File: src/rtl/mult_div_seq_if.sv
// mult_div_seq_if: operand/handshake/result bundle between the control FSM and the multiply/divide unit
interface mult_div_seq_if #(parameter int WIDTH = 32);
  logic             start;
  logic [1:0]       op;
  logic             signed_mode;
  logic [WIDTH-1:0] a;
  logic [WIDTH-1:0] b;
  logic             busy;
  logic             done;
  logic             div_zero;
  logic [WIDTH-1:0] hi;
  logic [WIDTH-1:0] lo;
  modport master (output start, op, signed_mode, a, b, input busy, done, div_zero, hi, lo);
  modport slave (input start, op, signed_mode, a, b, output busy, done, div_zero, hi, lo);
endinterface

File: src/rtl/mult_div_seq.sv
// mult_div_seq: sequential radix-2 shift-add multiplier / restoring divider on sign magnitudes, sign fixed in one final cycle
module mult_div_seq #(
  parameter int WIDTH = 32,
  parameter int CNT_W = $clog2(WIDTH + 1)
) (
  input logic           clk,
  input logic           reset,
  mult_div_seq_if.slave bus
);
  localparam logic [1:0] IDLE = 2'd0, RUN = 2'd1, FIX = 2'd2;
  logic [1:0]         state_q, state_d;
  logic               is_div_q, is_div_d, neg_q, neg_d, sa_q, sa_d;
  logic [WIDTH-1:0]   mcand_q, mcand_d, mplier_q, mplier_d, quo_q, quo_d, rem_q, rem_d;
  logic [WIDTH-1:0]   hi_q, hi_d, lo_q, lo_d;
  logic [2*WIDTH-1:0] acc_q, acc_d, prod;
  logic [CNT_W-1:0]   cnt_q, cnt_d;
  logic               busy_q, busy_d, done_q, done_d, dz_q, dz_d;
  logic               sa, sb, go, ge;
  logic [WIDTH:0]     sum, shifted, diff;
  always_comb begin
    sa = bus.signed_mode & bus.a[WIDTH-1];
    sb = bus.signed_mode & bus.b[WIDTH-1];
    go = bus.start & (bus.op[0] ^ bus.op[1]);
    sum = {1'b0, acc_q[2*WIDTH-1:WIDTH]} + {1'b0, {WIDTH{mplier_q[0]}} & mcand_q};
    // dividend magnitude is shifted out of mcand MSB-first into the partial remainder
    shifted = {rem_q, mcand_q[WIDTH-1]};
    ge = shifted >= {1'b0, mplier_q};
    diff = shifted - {1'b0, mplier_q};
    prod = neg_q ? -acc_q : acc_q;
    state_d = state_q;
    is_div_d = is_div_q;
    neg_d = neg_q;
    sa_d = sa_q;
    mcand_d = mcand_q;
    mplier_d = mplier_q;
    quo_d = quo_q;
    rem_d = rem_q;
    acc_d = acc_q;
    cnt_d = cnt_q;
    hi_d = hi_q;
    lo_d = lo_q;
    busy_d = busy_q;
    done_d = 1'b0;
    dz_d = 1'b0;
    if (state_q == IDLE && go) begin
      if (bus.op[1] && bus.b == '0) begin
        done_d = 1'b1;
        dz_d = 1'b1;
      end else begin
        is_div_d = bus.op[1];
        sa_d = sa;
        neg_d = sa ^ sb;
        mcand_d = sa ? -bus.a : bus.a;
        mplier_d = sb ? -bus.b : bus.b;
        acc_d = '0;
        rem_d = '0;
        quo_d = '0;
        cnt_d = CNT_W'(WIDTH);
        busy_d = 1'b1;
        state_d = RUN;
      end
    end else if (state_q == RUN) begin
      cnt_d = cnt_q - CNT_W'(1);
      state_d = cnt_q == CNT_W'(1) ? FIX : RUN;
      if (is_div_q) begin
        rem_d = ge ? diff[WIDTH-1:0] : shifted[WIDTH-1:0];
        quo_d = {quo_q[WIDTH-2:0], ge};
        mcand_d = mcand_q << 1;
      end else begin
        acc_d = {sum, acc_q[WIDTH-1:1]};
        mplier_d = mplier_q >> 1;
      end
    end else if (state_q == FIX) begin
      hi_d = is_div_q ? (sa_q ? -rem_q : rem_q) : prod[2*WIDTH-1:WIDTH];
      lo_d = is_div_q ? (neg_q ? -quo_q : quo_q) : prod[WIDTH-1:0];
      done_d = 1'b1;
      busy_d = 1'b0;
      state_d = IDLE;
    end
  end
  always_ff @(posedge clk) begin
    if (!reset) begin
      state_q <= IDLE;
      is_div_q <= 1'b0;
      neg_q <= 1'b0;
      sa_q <= 1'b0;
      mcand_q <= '0;
      mplier_q <= '0;
      quo_q <= '0;
      rem_q <= '0;
      acc_q <= '0;
      cnt_q <= '0;
      hi_q <= '0;
      lo_q <= '0;
      busy_q <= 1'b0;
      done_q <= 1'b0;
      dz_q <= 1'b0;
    end else begin
      state_q <= state_d;
      is_div_q <= is_div_d;
      neg_q <= neg_d;
      sa_q <= sa_d;
      mcand_q <= mcand_d;
      mplier_q <= mplier_d;
      quo_q <= quo_d;
      rem_q <= rem_d;
      acc_q <= acc_d;
      cnt_q <= cnt_d;
      hi_q <= hi_d;
      lo_q <= lo_d;
      busy_q <= busy_d;
      done_q <= done_d;
      dz_q <= dz_d;
    end
  end
  assign bus.busy = busy_q;
  assign bus.done = done_q;
  assign bus.div_zero = dz_q;
  assign bus.hi = hi_q;
  assign bus.lo = lo_q;
endmodule

File: src/flat_wrapper.sv
// flat-port wrapper written by rule: the top's interface ports become plain ports
module mult_div_seq_flat 
#(
  parameter int WIDTH = 32,
  parameter int CNT_W = $clog2(WIDTH + 1)
)
  (clk, reset, bus_start, bus_op, bus_signed_mode, bus_a, bus_b, bus_busy, bus_done, bus_div_zero, bus_hi, bus_lo);
  mult_div_seq_if #(.WIDTH(WIDTH)) bus_i ();
  input logic clk;
  input logic reset;
  input wire logic [$bits(bus_i.start)-1:0] bus_start;
  input wire logic [$bits(bus_i.op)-1:0] bus_op;
  input wire logic [$bits(bus_i.signed_mode)-1:0] bus_signed_mode;
  input wire logic [$bits(bus_i.a)-1:0] bus_a;
  input wire logic [$bits(bus_i.b)-1:0] bus_b;
  output wire logic [$bits(bus_i.busy)-1:0] bus_busy;
  output wire logic [$bits(bus_i.done)-1:0] bus_done;
  output wire logic [$bits(bus_i.div_zero)-1:0] bus_div_zero;
  output wire logic [$bits(bus_i.hi)-1:0] bus_hi;
  output wire logic [$bits(bus_i.lo)-1:0] bus_lo;
  assign bus_i.start = bus_start;
  assign bus_i.op = bus_op;
  assign bus_i.signed_mode = bus_signed_mode;
  assign bus_i.a = bus_a;
  assign bus_i.b = bus_b;
  assign bus_busy = bus_i.busy;
  assign bus_done = bus_i.done;
  assign bus_div_zero = bus_i.div_zero;
  assign bus_hi = bus_i.hi;
  assign bus_lo = bus_i.lo;
  mult_div_seq #(.WIDTH(WIDTH), .CNT_W(CNT_W)) u_core (.clk(clk), .reset(reset), .bus(bus_i));
endmodule
File: config.mk
export PLATFORM = ihp-sg13g2
export DESIGN_NAME = mult_div_seq_flat
export DESIGN_NICKNAME = d
export VERILOG_FILES = /design/src/rtl/mult_div_seq_if.sv /design/src/rtl/mult_div_seq.sv /design/src/flat_wrapper.sv
export SDC_FILE = /design/constraint.sdc
export NUM_CORES = 1
export LEC_CHECK = 0
export ABC_CLOCK_PERIOD_IN_PS = 6450
export BUFFER_PORTS_ARGS = -buffer_cell sg13g2_buf_2
export CORE_MARGIN = 20
export CORE_UTILIZATION = 68
export DETAILED_ROUTE_END_ITERATION = 10
export PLACE_DENSITY = 0.91
export RECOVER_POWER = 100
export SYNTH_ARGS = -nofsm -noshare
export SYNTH_HDL_FRONTEND = slang
export SYNTH_SLANG_ARGS = --single-unit
File: constraint.sdc
create_clock -name clk -period 6.45 [get_ports clk]
set_clock_uncertainty 0.1 [all_clocks]
set_input_delay 0.3225 -clock clk [delete_from_list [all_inputs] [get_ports clk]]
set_output_delay 0.3225 -clock clk [all_outputs]
set_load 0.02 [all_outputs]
File: ihp-sg13g2_excerpts/config.mk
# Excerpt of ihp-sg13g2/config.mk
# A value set with ?= is a default, which the design's own settings replace.
export DONT_USE_CELLS += \
sg13g2_lgcp_1 \
sg13g2_sighold \
sg13g2_slgcp_1 \
sg13g2_dfrbp_2
export IO_PLACER_V ?= Metal2
export IO_PLACER_H ?= Metal3
export CORE_MARGIN ?= 17.5
export PLACE_DENSITY ?= 0.65
export MIN_ROUTING_LAYER    ?= Metal2
export MAX_ROUTING_LAYER    ?= Metal5
File: ihp-sg13g2_excerpts/tech.lef
# Excerpt of ihp-sg13g2/lef/sg13g2_tech.lef
LAYER Metal1
  TYPE ROUTING ;
  DIRECTION HORIZONTAL ;
  PITCH 0.42 ;
  WIDTH 0.16 ;
END Metal1
LAYER Metal2
  TYPE ROUTING ;
  DIRECTION VERTICAL ;
  PITCH 0.48 ;
  WIDTH 0.20 ;
END Metal2
LAYER Metal3
  TYPE ROUTING ;
  DIRECTION HORIZONTAL ;
  PITCH 0.42 ;
  WIDTH 0.20 ;
END Metal3
LAYER Metal4
  TYPE ROUTING ;
  DIRECTION VERTICAL ;
  PITCH 0.48 ;
  WIDTH 0.20 ;
END Metal4
LAYER Metal5
  TYPE ROUTING ;
  DIRECTION HORIZONTAL ;
  PITCH 0.42 ;
  WIDTH 0.20 ;
END Metal5
# Excerpt of ihp-sg13g2/lef/sg13g2_stdcell.lef
SITE CoreSite
  CLASS CORE ;
  SIZE 0.48 BY 3.78 ;
END CoreSite
File: ihp-sg13g2_excerpts/setRC.tcl
# Excerpt of ihp-sg13g2/setRC.tcl
# kohm/um and pF/um, for estimates until the routed wires are extracted.
set_layer_rc -layer Metal2 -resistance 2.53519E-03 -capacitance 1.69121E-04
set_layer_rc -layer Metal3 -resistance 1.54329E-03 -capacitance 1.82832E-04
set_layer_rc -layer Metal4 -resistance 6.31424E-04 -capacitance 1.66454E-04
set_layer_rc -layer Metal5 -resistance 6.84051E-04 -capacitance 8.57431E-05
set_wire_rc -signal -resistance 2.07259E-03 -capacitance 1.73072E-04
set_wire_rc -clock -resistance 2.48603E-03 -capacitance 1.44812E-04
File: ihp-sg13g2_excerpts/cells.lib
/* An excerpt, not the whole library; the values are those that the flow read. Cells: for some kinds
   of gate, the type with the most total area after synthesis. Some cells of the worst setup path
   after layout are included. Delay tables are given for some arcs of that path, cut to the rows and
   columns near its slews and loads. Of an arc's conditions, only those that set its delay on the
   path are kept. Further tables are examples, with their first few index points only. Other cells,
   attributes and tables are omitted. */
/* ihp-sg13g2/lib/sg13g2_stdcell_typ_1p20V_25C.lib */
library (sg13g2_stdcell_typ_1p20V_25C) {
  delay_model : table_lookup;
  capacitive_load_unit (1,pf);
  leakage_power_unit : "1pW";
  time_unit : "1ns";
  voltage_unit : "1V";
  input_threshold_pct_fall : 50;
  input_threshold_pct_rise : 50;
  nom_temperature : 25;
  nom_voltage : 1.2;
  output_threshold_pct_fall : 50;
  output_threshold_pct_rise : 50;
  slew_lower_threshold_pct_fall : 20;
  slew_lower_threshold_pct_rise : 20;
  slew_upper_threshold_pct_fall : 80;
  slew_upper_threshold_pct_rise : 80;
  operating_conditions (sg13g2_stdcell_typ_1p20V_25C) {
    process : 1;
    temperature : 25;
    voltage : 1.2;
  }
  lu_table_template (TIMING_DELAY_7x7ds1) {
    variable_1 : input_net_transition;
    variable_2 : total_output_net_capacitance;
  }
  power_lut_template (passive_POWER_7x1ds1) {
    variable_1 : input_transition_time;
  }
  cell (sg13g2_a21oi_1) {
    area : 9.072;
    cell_leakage_power : 114.477;
    pin (Y) {
      direction : "output";
      function : "!((A1*A2)+B1)";
    }
    pin (A1) {
      direction : "input";
      capacitance : 0.00301392;
    }
    pin (A2) {
      direction : "input";
      capacitance : 0.00304949;
    }
    pin (B1) {
      direction : "input";
      capacitance : 0.00287829;
    }
  }
  cell (sg13g2_a221oi_1) {
    area : 14.5152;
    pin (Y) {
      direction : "output";
      function : "!((A1*A2)+(B1*B2)+C1)";
      timing () {
        related_pin : "A1";
        timing_sense : negative_unate;
        timing_type : combinational;
        when : "(A2 * !B1 * !B2 * !C1)";
        cell_fall (TIMING_DELAY_7x7ds1) {
          index_1 ("0.0966, 0.174");
          index_2 ("0.001, 0.0234");
          values ( \
            "0.0874307, 0.193523", \
            "0.111719, 0.232021" \
          );
        }
      }
    }
    pin (A1) {
      direction : "input";
      capacitance : 0.00296655;
    }
    pin (A2) {
      direction : "input";
      capacitance : 0.00300247;
    }
    pin (B1) {
      direction : "input";
      capacitance : 0.00292453;
    }
    pin (B2) {
      direction : "input";
      capacitance : 0.00302059;
    }
    pin (C1) {
      direction : "input";
      capacitance : 0.0028559;
    }
  }
  cell (sg13g2_buf_1) {
    area : 7.2576;
    pin (X) {
      direction : "output";
      function : "A";
      timing () {
        related_pin : "A";
        timing_sense : positive_unate;
        timing_type : combinational;
        cell_rise (TIMING_DELAY_7x7ds1) {
          index_1 ("0.0186, 0.0966, 0.174, 0.3294");
          index_2 ("0.0234, 0.039, 0.0648, 0.108");
          values ( \
            "0.115315, 0.158891, 0.230819, 0.350969", \
            "0.149228, 0.192875, 0.26469, 0.385024", \
            "0.170779, 0.214343, 0.286279, 0.406452", \
            "0.202704, 0.246186, 0.317797, 0.437829" \
          );
        }
      }
    }
    pin (A) {
      direction : "input";
      capacitance : 0.00226339;
    }
  }
  cell (sg13g2_dfrbpq_1) {
    area : 48.9888;
    cell_leakage_power : 510.516;
    pin (Q) {
      direction : "output";
      function : "IQ";
    }
    pin (CLK) {
      direction : "input";
      capacitance : 0.00276968;
      internal_power () {
        rise_power (passive_POWER_7x1ds1) {
          index_1 ("0.0186, 0.0966");
          values ( \
            "0.0110468, 0.0106605" \
          );
        }
      }
    }
    pin (D) {
      direction : "input";
      capacitance : 0.00141962;
    }
    pin (RESET_B) {
      direction : "input";
      capacitance : 0.00508666;
    }
    ff (IQ,IQN) {
      clear : "RESET_B'";
      clocked_on : "CLK";
      next_state : "D";
    }
  }
  cell (sg13g2_nand2_1) {
    area : 7.2576;
    cell_leakage_power : 81.2456;
    pin (Y) {
      direction : "output";
      function : "!(A*B)";
    }
    pin (A) {
      direction : "input";
      capacitance : 0.00288593;
    }
    pin (B) {
      direction : "input";
      capacitance : 0.00297812;
    }
  }
  cell (sg13g2_nand3b_1) {
    area : 12.7008;
    pin (Y) {
      direction : "output";
      function : "!(!A_N*B*C)";
      timing () {
        related_pin : "B";
        timing_sense : negative_unate;
        timing_type : combinational;
        cell_fall (TIMING_DELAY_7x7ds1) {
          index_1 ("0.174, 0.3294, 0.6408");
          index_2 ("0.001, 0.0234, 0.039");
          values ( \
            "0.0980159, 0.25704, 0.352557", \
            "0.121287, 0.31072, 0.413477", \
            "0.153734, 0.397579, 0.516569" \
          );
        }
      }
    }
    pin (A_N) {
      direction : "input";
      capacitance : 0.00222256;
    }
    pin (B) {
      direction : "input";
      capacitance : 0.00297309;
    }
    pin (C) {
      direction : "input";
      capacitance : 0.00298984;
    }
  }
  cell (sg13g2_nor3_1) {
    area : 9.072;
    pin (Y) {
      direction : "output";
      function : "!(A+B+C)";
      timing () {
        related_pin : "C";
        timing_sense : negative_unate;
        timing_type : combinational;
        cell_rise (TIMING_DELAY_7x7ds1) {
          index_1 ("0.0966, 0.174, 0.3294");
          index_2 ("0.001, 0.0234");
          values ( \
            "0.079928, 0.28532", \
            "0.0963977, 0.315647", \
            "0.11943, 0.375461" \
          );
        }
      }
    }
    pin (A) {
      direction : "input";
      capacitance : 0.00301098;
    }
    pin (B) {
      direction : "input";
      capacitance : 0.00302226;
    }
    pin (C) {
      direction : "input";
      capacitance : 0.00289876;
    }
  }
  cell (sg13g2_or4_1) {
    area : 14.5152;
    pin (X) {
      direction : "output";
      function : "(A+B+C+D)";
      timing () {
        related_pin : "A";
        timing_sense : positive_unate;
        timing_type : combinational;
        cell_fall (TIMING_DELAY_7x7ds1) {
          index_1 ("0.0186, 0.0966, 0.174");
          index_2 ("0.001, 0.0234");
          values ( \
            "0.186325, 0.273292", \
            "0.21251, 0.299456", \
            "0.231399, 0.318971" \
          );
        }
      }
    }
    pin (A) {
      direction : "input";
      capacitance : 0.00258785;
    }
    pin (B) {
      direction : "input";
      capacitance : 0.00249715;
    }
    pin (C) {
      direction : "input";
      capacitance : 0.00246439;
    }
    pin (D) {
      direction : "input";
      capacitance : 0.00238229;
    }
  }
}
After elaboration in Yosys (flattened, before gate mapping)
Cells that the tools add are included.
Storage, ports and cells
  register bits: 270
  output and inout bits: 67
  word-level logic and storage cells: 98
Cells by class
  add/sub/neg operators: 8
  $lt $le $gt $ge: 1
  equal/unequal tests: 6
  mux-type cells: 43
  bitwise gates (word level): 9
  reductions and logical operators: 16
Operator list (count)
  two-way mux 32 bit: 22
  two-way mux 64 bit: 5
  negator 32 bit: 4
  negator 64 bit: 1
  adder 32 x 32 -> 33 bit: 1
  >= comparator 33 x 32 -> 1 bit: 1
  AND 32 bit: 1
  zero test 32 bit: 1
  subtractor 32 bit: 1
  two-way mux 6 bit: 3
  AND reduction 3 bit: 4
  two-way mux 2 bit: 5
  two-way mux 1 bit: 8
  AND reduction 2 bit: 4
  equality test 6 x 1 -> 1 bit (second input constant): 1
  nonzero test 2 bit: 3
  subtractor 6 x 1 -> 6 bit (second input constant): 1
  != test 2 bit (second input constant): 2
  AND 1 bit: 3
  inverter 1 bit: 3
  nonzero test 3 bit: 1
  equality test 2 x 1 -> 1 bit (second input constant): 1
  equality test 2 bit (second input constant): 1
  logical AND 1 bit: 2
  3 further kinds: 4

Logic depth before layout (Yosys ltp)
  word-level depth: 5
  mapped depth: 23
  mapped depth without buffers: 16

Worst setup path before layout
OpenSTA, ideal clock, no wires.
  kind: reg-to-reg
  from: reg u_core.acc_q[0]
  to: reg u_core.hi_q[31], in the netlist u_core.bus.hi[31]
  arrival time: 2801 ps
  required time: 6229 ps
  slack: 3428 ps
  cell stages (with the launch flop): 24
  path buffers: 7
  clock period less this slack: 3022 ps
  path through: dfrbpq_1 -> buf_4 -> or4_1 -> buf_4 -> or4_1 -> buf_4 -> nor4_2 -> nand4_1 -> nand3b_1 -> buf_4 -> or4_1 -> buf_2 -> or3_1 -> buf_4 -> or3_1 -> buf_4 -> or3_1 -> nand2b_2 -> nor3_2 -> nand2_2 -> o21ai_1 -> xnor2_1 -> nand4_1 -> nand3_1
On the way
  word-level cells in the longest chain between the ends: 3
RTL lines
  start: declaration: line mult_div_seq.sv:15  | logic [2*WIDTH-1:0] acc_q, acc_d, prod;
  start signal: assignment: line mult_div_seq.sv:91  | acc_q <= '0;
  start signal: assignment: line mult_div_seq.sv:107  | acc_q <= acc_d;
  negator 64 bit: line mult_div_seq.sv:29  | prod = neg_q ? -acc_q : acc_q;
  two-way mux 64 bit: line mult_div_seq.sv:29
  two-way mux 32 bit: line mult_div_seq.sv:74  | hi_d = is_div_q ? (sa_q ? -rem_q : rem_q) : prod[2*WIDTH-1:WIDTH];
  end signal: assignment: line mult_div_seq.sv:109  | hi_q <= hi_d;
  end: declaration: line mult_div_seq.sv:14  | logic [WIDTH-1:0] hi_q, hi_d, lo_q, lo_d;
Every way passes these cells.
A chain may end at the register's enable or synchronous reset.

Worst setup path in the final report
  from: in bus_b[0]
  to: reg u_core.mplier_q[5]
On the way
  word-level cells in the longest chain between the ends: 4
  elaborated cells between the ends (all ways): 8
RTL lines
  start: declaration: line flat_wrapper.sv:15  | input wire logic [$bits(bus_i.b)-1:0] bus_b;
  negator 32 bit or zero test 32 bit (tied branches): line mult_div_seq.sv:54, mult_div_seq.sv:46
  two-way mux 32 bit or logical AND 1 bit (tied branches): line mult_div_seq.sv:54, mult_div_seq.sv:46
  two-way mux 32 bit or != test 2 bit (tied branches)
  two-way mux 32 bit or AND reduction 3 bit (tied branches)
  end signal: assignment: line mult_div_seq.sv:104  | mplier_q <= mplier_d;
  end: declaration: line mult_div_seq.sv:13  | logic [WIDTH-1:0] mcand_q, mcand_d, mplier_q, mplier_d, quo_q, quo_d, rem_q, rem_d;
Parallel ways exist; a longest one is shown, timed or not. The select of a mux whose other input is x is not followed.

The excerpt's cells in the synthesized netlist
Instances and area
  dfrbpq_1: count 270, total area 13227.0 um2
  a21oi_1: count 335, total area 3039.1 um2
  nand2_1: count 367, total area 2663.5 um2
  buf_1: count 340, total area 2467.6 um2
  a221oi_1: count 98, total area 1422.5 um2
  nor3_1: count 53, total area 480.8 um2
  or4_1: count 20, total area 290.3 um2
  nand3b_1: count 15, total area 190.5 um2
  types not in the excerpt (27): count 1533, total area 15139.3 um2
  total: count 3031, total area 38920.7 um2

Cell delays on the worst setup path of the routed design
Loads are pin plus wire capacitance. Wire resistance can move a delay away from a plain table lookup.
Launch
  kind: input-to-reg
  input arrival: 0.3225 ns
Arc by arc
  buf_1: arc A->X, edges fall->fall, input wire delay 0.0000 ns, slew at the input 0.0001 ns, fanout 4, load capacitance 0.0162 pF, cell delay 0.0820 ns
  or4_1: arc A->X, edges fall->fall, input wire delay 0.0001 ns, slew at the input 0.0581 ns, fanout 3, load capacitance 0.0142 pF, cell delay 0.2509 ns
  nor4_1: arc C->Y, edges fall->rise, input wire delay 0.0002 ns, slew at the input 0.0780 ns, fanout 4, load capacitance 0.0199 pF, cell delay 0.3420 ns
  nand4_1: arc B->Y, edges rise->fall, input wire delay 0.0005 ns, slew at the input 0.3774 ns, fanout 4, load capacitance 0.0199 pF, cell delay 0.3441 ns
  nor4_1: arc C->Y, edges fall->rise, input wire delay 0.0004 ns, slew at the input 0.2858 ns, fanout 2, load capacitance 0.0109 pF, cell delay 0.2861 ns
  nand2b_1: arc B->Y, edges rise->fall, input wire delay 0.0001 ns, slew at the input 0.2543 ns, fanout 5, load capacitance 0.0236 pF, cell delay 0.2259 ns
  nor4_1: arc C->Y, edges fall->rise, input wire delay 0.0003 ns, slew at the input 0.1684 ns, fanout 4, load capacitance 0.0169 pF, cell delay 0.3326 ns
  nand3b_1: arc B->Y, edges rise->fall, input wire delay 0.0002 ns, slew at the input 0.3333 ns, fanout 3, load capacitance 0.0141 pF, cell delay 0.2328 ns
  nor3_1: arc C->Y, edges fall->rise, input wire delay 0.0002 ns, slew at the input 0.1751 ns, fanout 2, load capacitance 0.0088 pF, cell delay 0.1730 ns
  nand2b_1: arc B->Y, edges rise->fall, input wire delay 0.0001 ns, slew at the input 0.1608 ns, fanout 2, load capacitance 0.0188 pF, cell delay 0.1684 ns
  nor3_1: arc C->Y, edges fall->rise, input wire delay 0.0007 ns, slew at the input 0.1348 ns, fanout 3, load capacitance 0.0105 pF, cell delay 0.1784 ns
  nand2b_1: arc A_N->Y, edges rise->rise, input wire delay 0.0000 ns, slew at the input 0.1808 ns, fanout 2, load capacitance 0.0066 pF, cell delay 0.1246 ns
  buf_1: arc A->X, edges rise->rise, input wire delay 0.0000 ns, slew at the input 0.0706 ns, fanout 8, load capacitance 0.0405 pF, cell delay 0.1851 ns
  buf_1: arc A->X, edges rise->rise, input wire delay 0.0000 ns, slew at the input 0.1700 ns, fanout 8, load capacitance 0.0435 pF, cell delay 0.2250 ns
  buf_1: arc A->X, edges rise->rise, input wire delay 0.0012 ns, slew at the input 0.1825 ns, fanout 6, load capacitance 0.0330 pF, cell delay 0.1986 ns
  buf_1: arc A->X, edges rise->rise, input wire delay 0.0013 ns, slew at the input 0.1407 ns, fanout 6, load capacitance 0.0290 pF, cell delay 0.1768 ns
  buf_1: arc A->X, edges rise->rise, input wire delay 0.0006 ns, slew at the input 0.1244 ns, fanout 7, load capacitance 0.0387 pF, cell delay 0.1991 ns
  buf_1: arc A->X, edges rise->rise, input wire delay 0.0013 ns, slew at the input 0.1632 ns, fanout 8, load capacitance 0.0329 pF, cell delay 0.1941 ns
  a221oi_1: arc A1->Y, edges rise->fall, input wire delay 0.0004 ns, slew at the input 0.1404 ns, fanout 1, load capacitance 0.0044 pF, cell delay 0.1186 ns
  a21oi_1: arc B1->Y, edges fall->rise, input wire delay 0.0001 ns, slew at the input 0.0928 ns, fanout 1, load capacitance 0.0055 pF, cell delay 0.0986 ns
  nor2_1: arc B->Y, edges rise->fall, input wire delay 0.0000 ns, slew at the input 0.0808 ns, fanout 1, load capacitance 0.0028 pF, cell delay 0.0446 ns
End of the path
  arrival time: 4.5118 ns
  required time: 6.5364 ns
  slack: 2.0246 ns

==> reports/metrics.sh <==
TRITONCTS_CLOCK_TREE='done'
NETS=3405
MAX-VDD-IR-DROP_mV=4.02
CTS_INSERTED_BUFFERS=43
HOLD_VIOL_FINAL=0
SETUP.REG_TO_REG.WORST_SLACK_NS=2.33
DRV_SLEW=0
DIE-AREA_SQ_UM=78000
TIMING.CRITICAL_PATH.REQUIRED_NS=6.54
GLOBAL_ROUTE.OVERFLOW_TOTAL=0
INITIAL_CORE_UTIL_PCT=69.5
FLOORPLAN.DIE.WIDTH_MICRONS=279
MAX-CAP-VIOLATIONS=0
CLOCK-ROOT-BUFFER='buf_8'
SYNTH.CELLS.MOST_FREQUENT='nand2_1 (367), nor2_1 (359), buf_1 (340), a21oi_1 (335), dfrbpq_1 (270)'
HP-START='reset'
TOTALNEGATIVESETUPSLACK_NS=0
CP-END-KIND='flip-flop'
LAYOUT_WORST_PATH_CYCLE_SHARE_PCT=68.6
TRACK_USAGE_PCT=14.7
RR_ENDPOINT='u_core.acc_q[62]$_SDFFE_PN0P_'
HOLD_PATH_SINK='u_core.bus.hi[15]$_SDFFE_PN0P_'
ROUTABILITYCONGESTION=0.531
MAX_STAGE_DELAY_CELL_WORST_PATH='nor4_1'
STARTPOINT_TYPE='input port'
CLOCK_SINK_COUNT=270
POWER_PER_CELL_AREA_nW_PER_UM2=104
POST_SYN_AREA_SQ_UM=38900
ROW_CNT=62
FINAL.MIN_CLOCK_PERIOD_NS=4.43
TIMING.CRITICAL_PATH.ARRIVAL_NS=4.51
DIE_BOUNDARY_HEIGHT_MICRONS=279
POSTCTSSETUPREPAIRBUFS=0
CP_MAX_FO=8
SYN_AREA_PER_CELL_SQ_UM=12.8
MAX_ROOT_SINK_BUFFERS=3
CRITPATHMOSTFREQUENTCELL='buf_1'
SETUP_REPAIR_AFTER_GLOBAL_ROUTING_MISSED_ITS_MARGIN='no'
DRT_FIRST_PASS_ITERS=5
GLOBAL_ROUTE_WIRE_LENGTH_BEFORE_REPAIR_MM=141
SYNTHFLOPTYPE='dfrbpq_1'
FINALWIRELENGTH_MM=88.8
YOSYS_REGISTER_BITS=270
WORSTMARGINPINSLEW_NS=0.944
ROUTE.ANTENNA.REMAINING_NETS=0
MIN_PATH_CELLS=2
TIMING.CRITICAL_PATH.SLOWEST_CELL_DELAY_NS=0.34
SYNTH_TOP_AREA_CELL='dfrbpq_1'
RELSLEWSLACK_PCT=62.3
DRT-VIAS-PER-INSTANCE=6.70
WORST_R2R_SRC='u_core.mplier_q[0]$_SDFFE_PN0P_'
TAPS=0
CRITICAL-PATH-TOP-DELAY-FAMILY='simple AND/OR/NAND/NOR gates'
ANTENNADIODECOUNT=0
SETUP_VIOL=0
POWER.STATIC_LEAKAGE_nW=1070
YOSYS_WARNINGS=1
AREA_DELTA_SYNTH_FINAL_PCT=9.51
BUFFER_PORTS.INSERTED=136
CTS_HOLD_BUF=0
INITIAL_ANTENNA_VIOLATION_COUNT=0
ROUTEDWLPERCELL_MICRONS=26.6
WORST-R2R-CELL-COUNT=20
VIAS=22390
CTS_RESIZED=0
DISTINCT_CELL_TYPE_COUNT_AFTER_SYNTHESIS=35
YS_SEQ_AREA_SHARE_PCT=34.0
LEVEL_COUNT_OF_THE_CLOCK_H_TREE=3
MIN-DELAY-PATH-CLASS='input port to flip-flop'
OUTCOME='finished, final reports clean'
CLOCK_LATENCY_NS=0.31
MAX_CLOCK_FREQ_MHz=226
CRIT_START='bus_b[0]'
FANOUT_VIOLATIONS=0
PATH_BUF_INV=7
GRT_PASS1_VIAS=20926
CORE_SQ_UM=56000
CTS.REPORTEDPATHS.CLKPINSLEW_NS=0.03
GRT_START_MAX_NET_PINS=9
DRC_ERRORS=0
SHARE_OF_YOSYS_CELL_AREA_CLAIMED_BY_THE_TOP_AREA_CELL_TYPE_PCT=34.0
CRIT_PATH_CELL_TRACE='buf_1 -> or4_1 -> nor4_1 -> nand4_1 -> nor4_1 -> nand2b_1 -> nor4_1 -> nand3b_1 -> nor3_1 -> nand2b_1 -> nor3_1 -> nand2b_1 -> buf_1 -> buf_1 -> buf_1 -> buf_1 -> buf_1 -> buf_1 -> a221oi_1 -> a21oi_1 -> nor2_1'
DETAILED_PLACE_HPWL_MM=68.7
POST-ROUTE-UTIL_PCT=76.1
COUNT_OF_ROUTING_VIOLATIONS_AFTER_THE_OPENING_DETAILED_ROUTE_ITERATION=1970
COUNT_LEADER_SYNTH='nand2_1'
SYNTHTOPCELLSBYAREA='dfrbpq_1 (34%), a21oi_1 (7.8%), nand2_1 (6.8%), nor2_1 (6.7%), buf_1 (6.3%)'
FRACTION_OF_FINAL_LAYOUT_CELLS_SIZED_BEYOND_DRIVE_STRENGTH_1_PCT=3.74
WORST-SETUP-PATH-TYPE='input port to flip-flop'
SYNTH_CELLS=3031
TOP_LEVEL_PORTS=137
[final cells by class]
cell class,instances,area [sq um]
Multi-Input combinational cell,2259,21900
Tie cell,270,1960
Inverter,80,435
Clock buffer,49,2030
Fill cell,2481,13400
Sequential cell,270,13200
Clock inverter,1,7.26
Timing Repair Buffer,411,3110
[through the flow]
stage | cells | power, mW | cell area (sq um) | hold WS, ns | setup WS [ns]
after floorplan | 3300 | 2.76 | 40900 | 0.183 | 3.43
after global placement | 3290 | 2.85 | 40800 | 0.184 | 2.33
after detailed placement | 3290 | 2.88 | 40800 | 0.190 | 2.13
after CTS | 3340 | 4.41 | 42800 | 0.118 | 2.46
after global routing | 3340 | 4.54 | 42600 | 0.109 | 1.56
final | 3340 | 4.42 | 42600 | 0.149 | 2.02
[kinds of logic (layout without fill, tap and decap cells)]
kind of cell | count (synthesis) | in the layout | share of synthesized area (%)
compound gates | 737 | 737 | 19.0
buf+inv | 501 | 541 | 9.60
simple gates | 1275 | 1275 | 27.6
other cells | 1 | 270 | 0.0186
mux | 15 | 15 | 1.11
flops | 270 | 270 | 34.0
xor+xnor | 232 | 232 | 8.65
[cells in the final DEF (no fill, tap or decap), drive strengths merged, types with 81 or more instances in the layout]
master	instances
a21oi	335
a221oi	98
buf	460
dfrbpq	270
inv	81
nand2	370
nand3	158
nor2	360
o21ai	231
tiehi	270
xnor2	155
[state kept, by name (all words and copies together) (netlist names)]
register and cells:
u_core.acc_q 64, u_core.bus.busy 1, u_core.bus.div_zero 1, u_core.bus.done 1, u_core.bus.hi 32, u_core.bus.lo 32
u_core.cnt_q 6, u_core.is_div_q 1, u_core.mcand_q 32, u_core.mplier_q 32, u_core.neg_q 1, u_core.quo_q 32
u_core.rem_q 32, u_core.sa_q 1, u_core.state_q 2
[worst max-delay path by stage]
stage | slack (ns) | endpoint | cells past startpoint
6_report | 2.02 | u_core.mplier_q[5]$_SDFFE_PN0P_ | 21
5_1_grt | 1.56 | u_core.mplier_q[5]$_SDFFE_PN0P_ | 21
4_1_cts | 2.46 | u_core.mplier_q[5]$_SDFFE_PN0P_ | 21
3_5_place_dp | 2.13 | u_core.mplier_q[5]$_SDFFE_PN0P_ | 21
3_3_place_gp | 2.33 | u_core.mplier_q[1]$_SDFFE_PN0P_ | 21
2_1_floorplan | 3.43 | u_core.bus.hi[31]$_SDFFE_PN0P_ | 23
[layer usage]
layer | global-route usage (%) | routed length (microns) | vias up
Metal3 | 21.4 | 36300 | 1479
Metal2 | 37.6 | 43300 | 10140
Metal4 | 1.82 | 9020 | 25
Metal5 | 0 | 208 | -
Metal1 | - | - | 10746
[power breakdown]
| part | switching (mW) | internal, mW |
|---|---|---|
| registers | 0.0294 | 2.31 |
| logic | 0.357 | 0.190 |
| clock network | 0.533 | 1.00 |
| total | 0.919 | 3.50 |
Note: power is estimated with default switching activity, not from simulation.
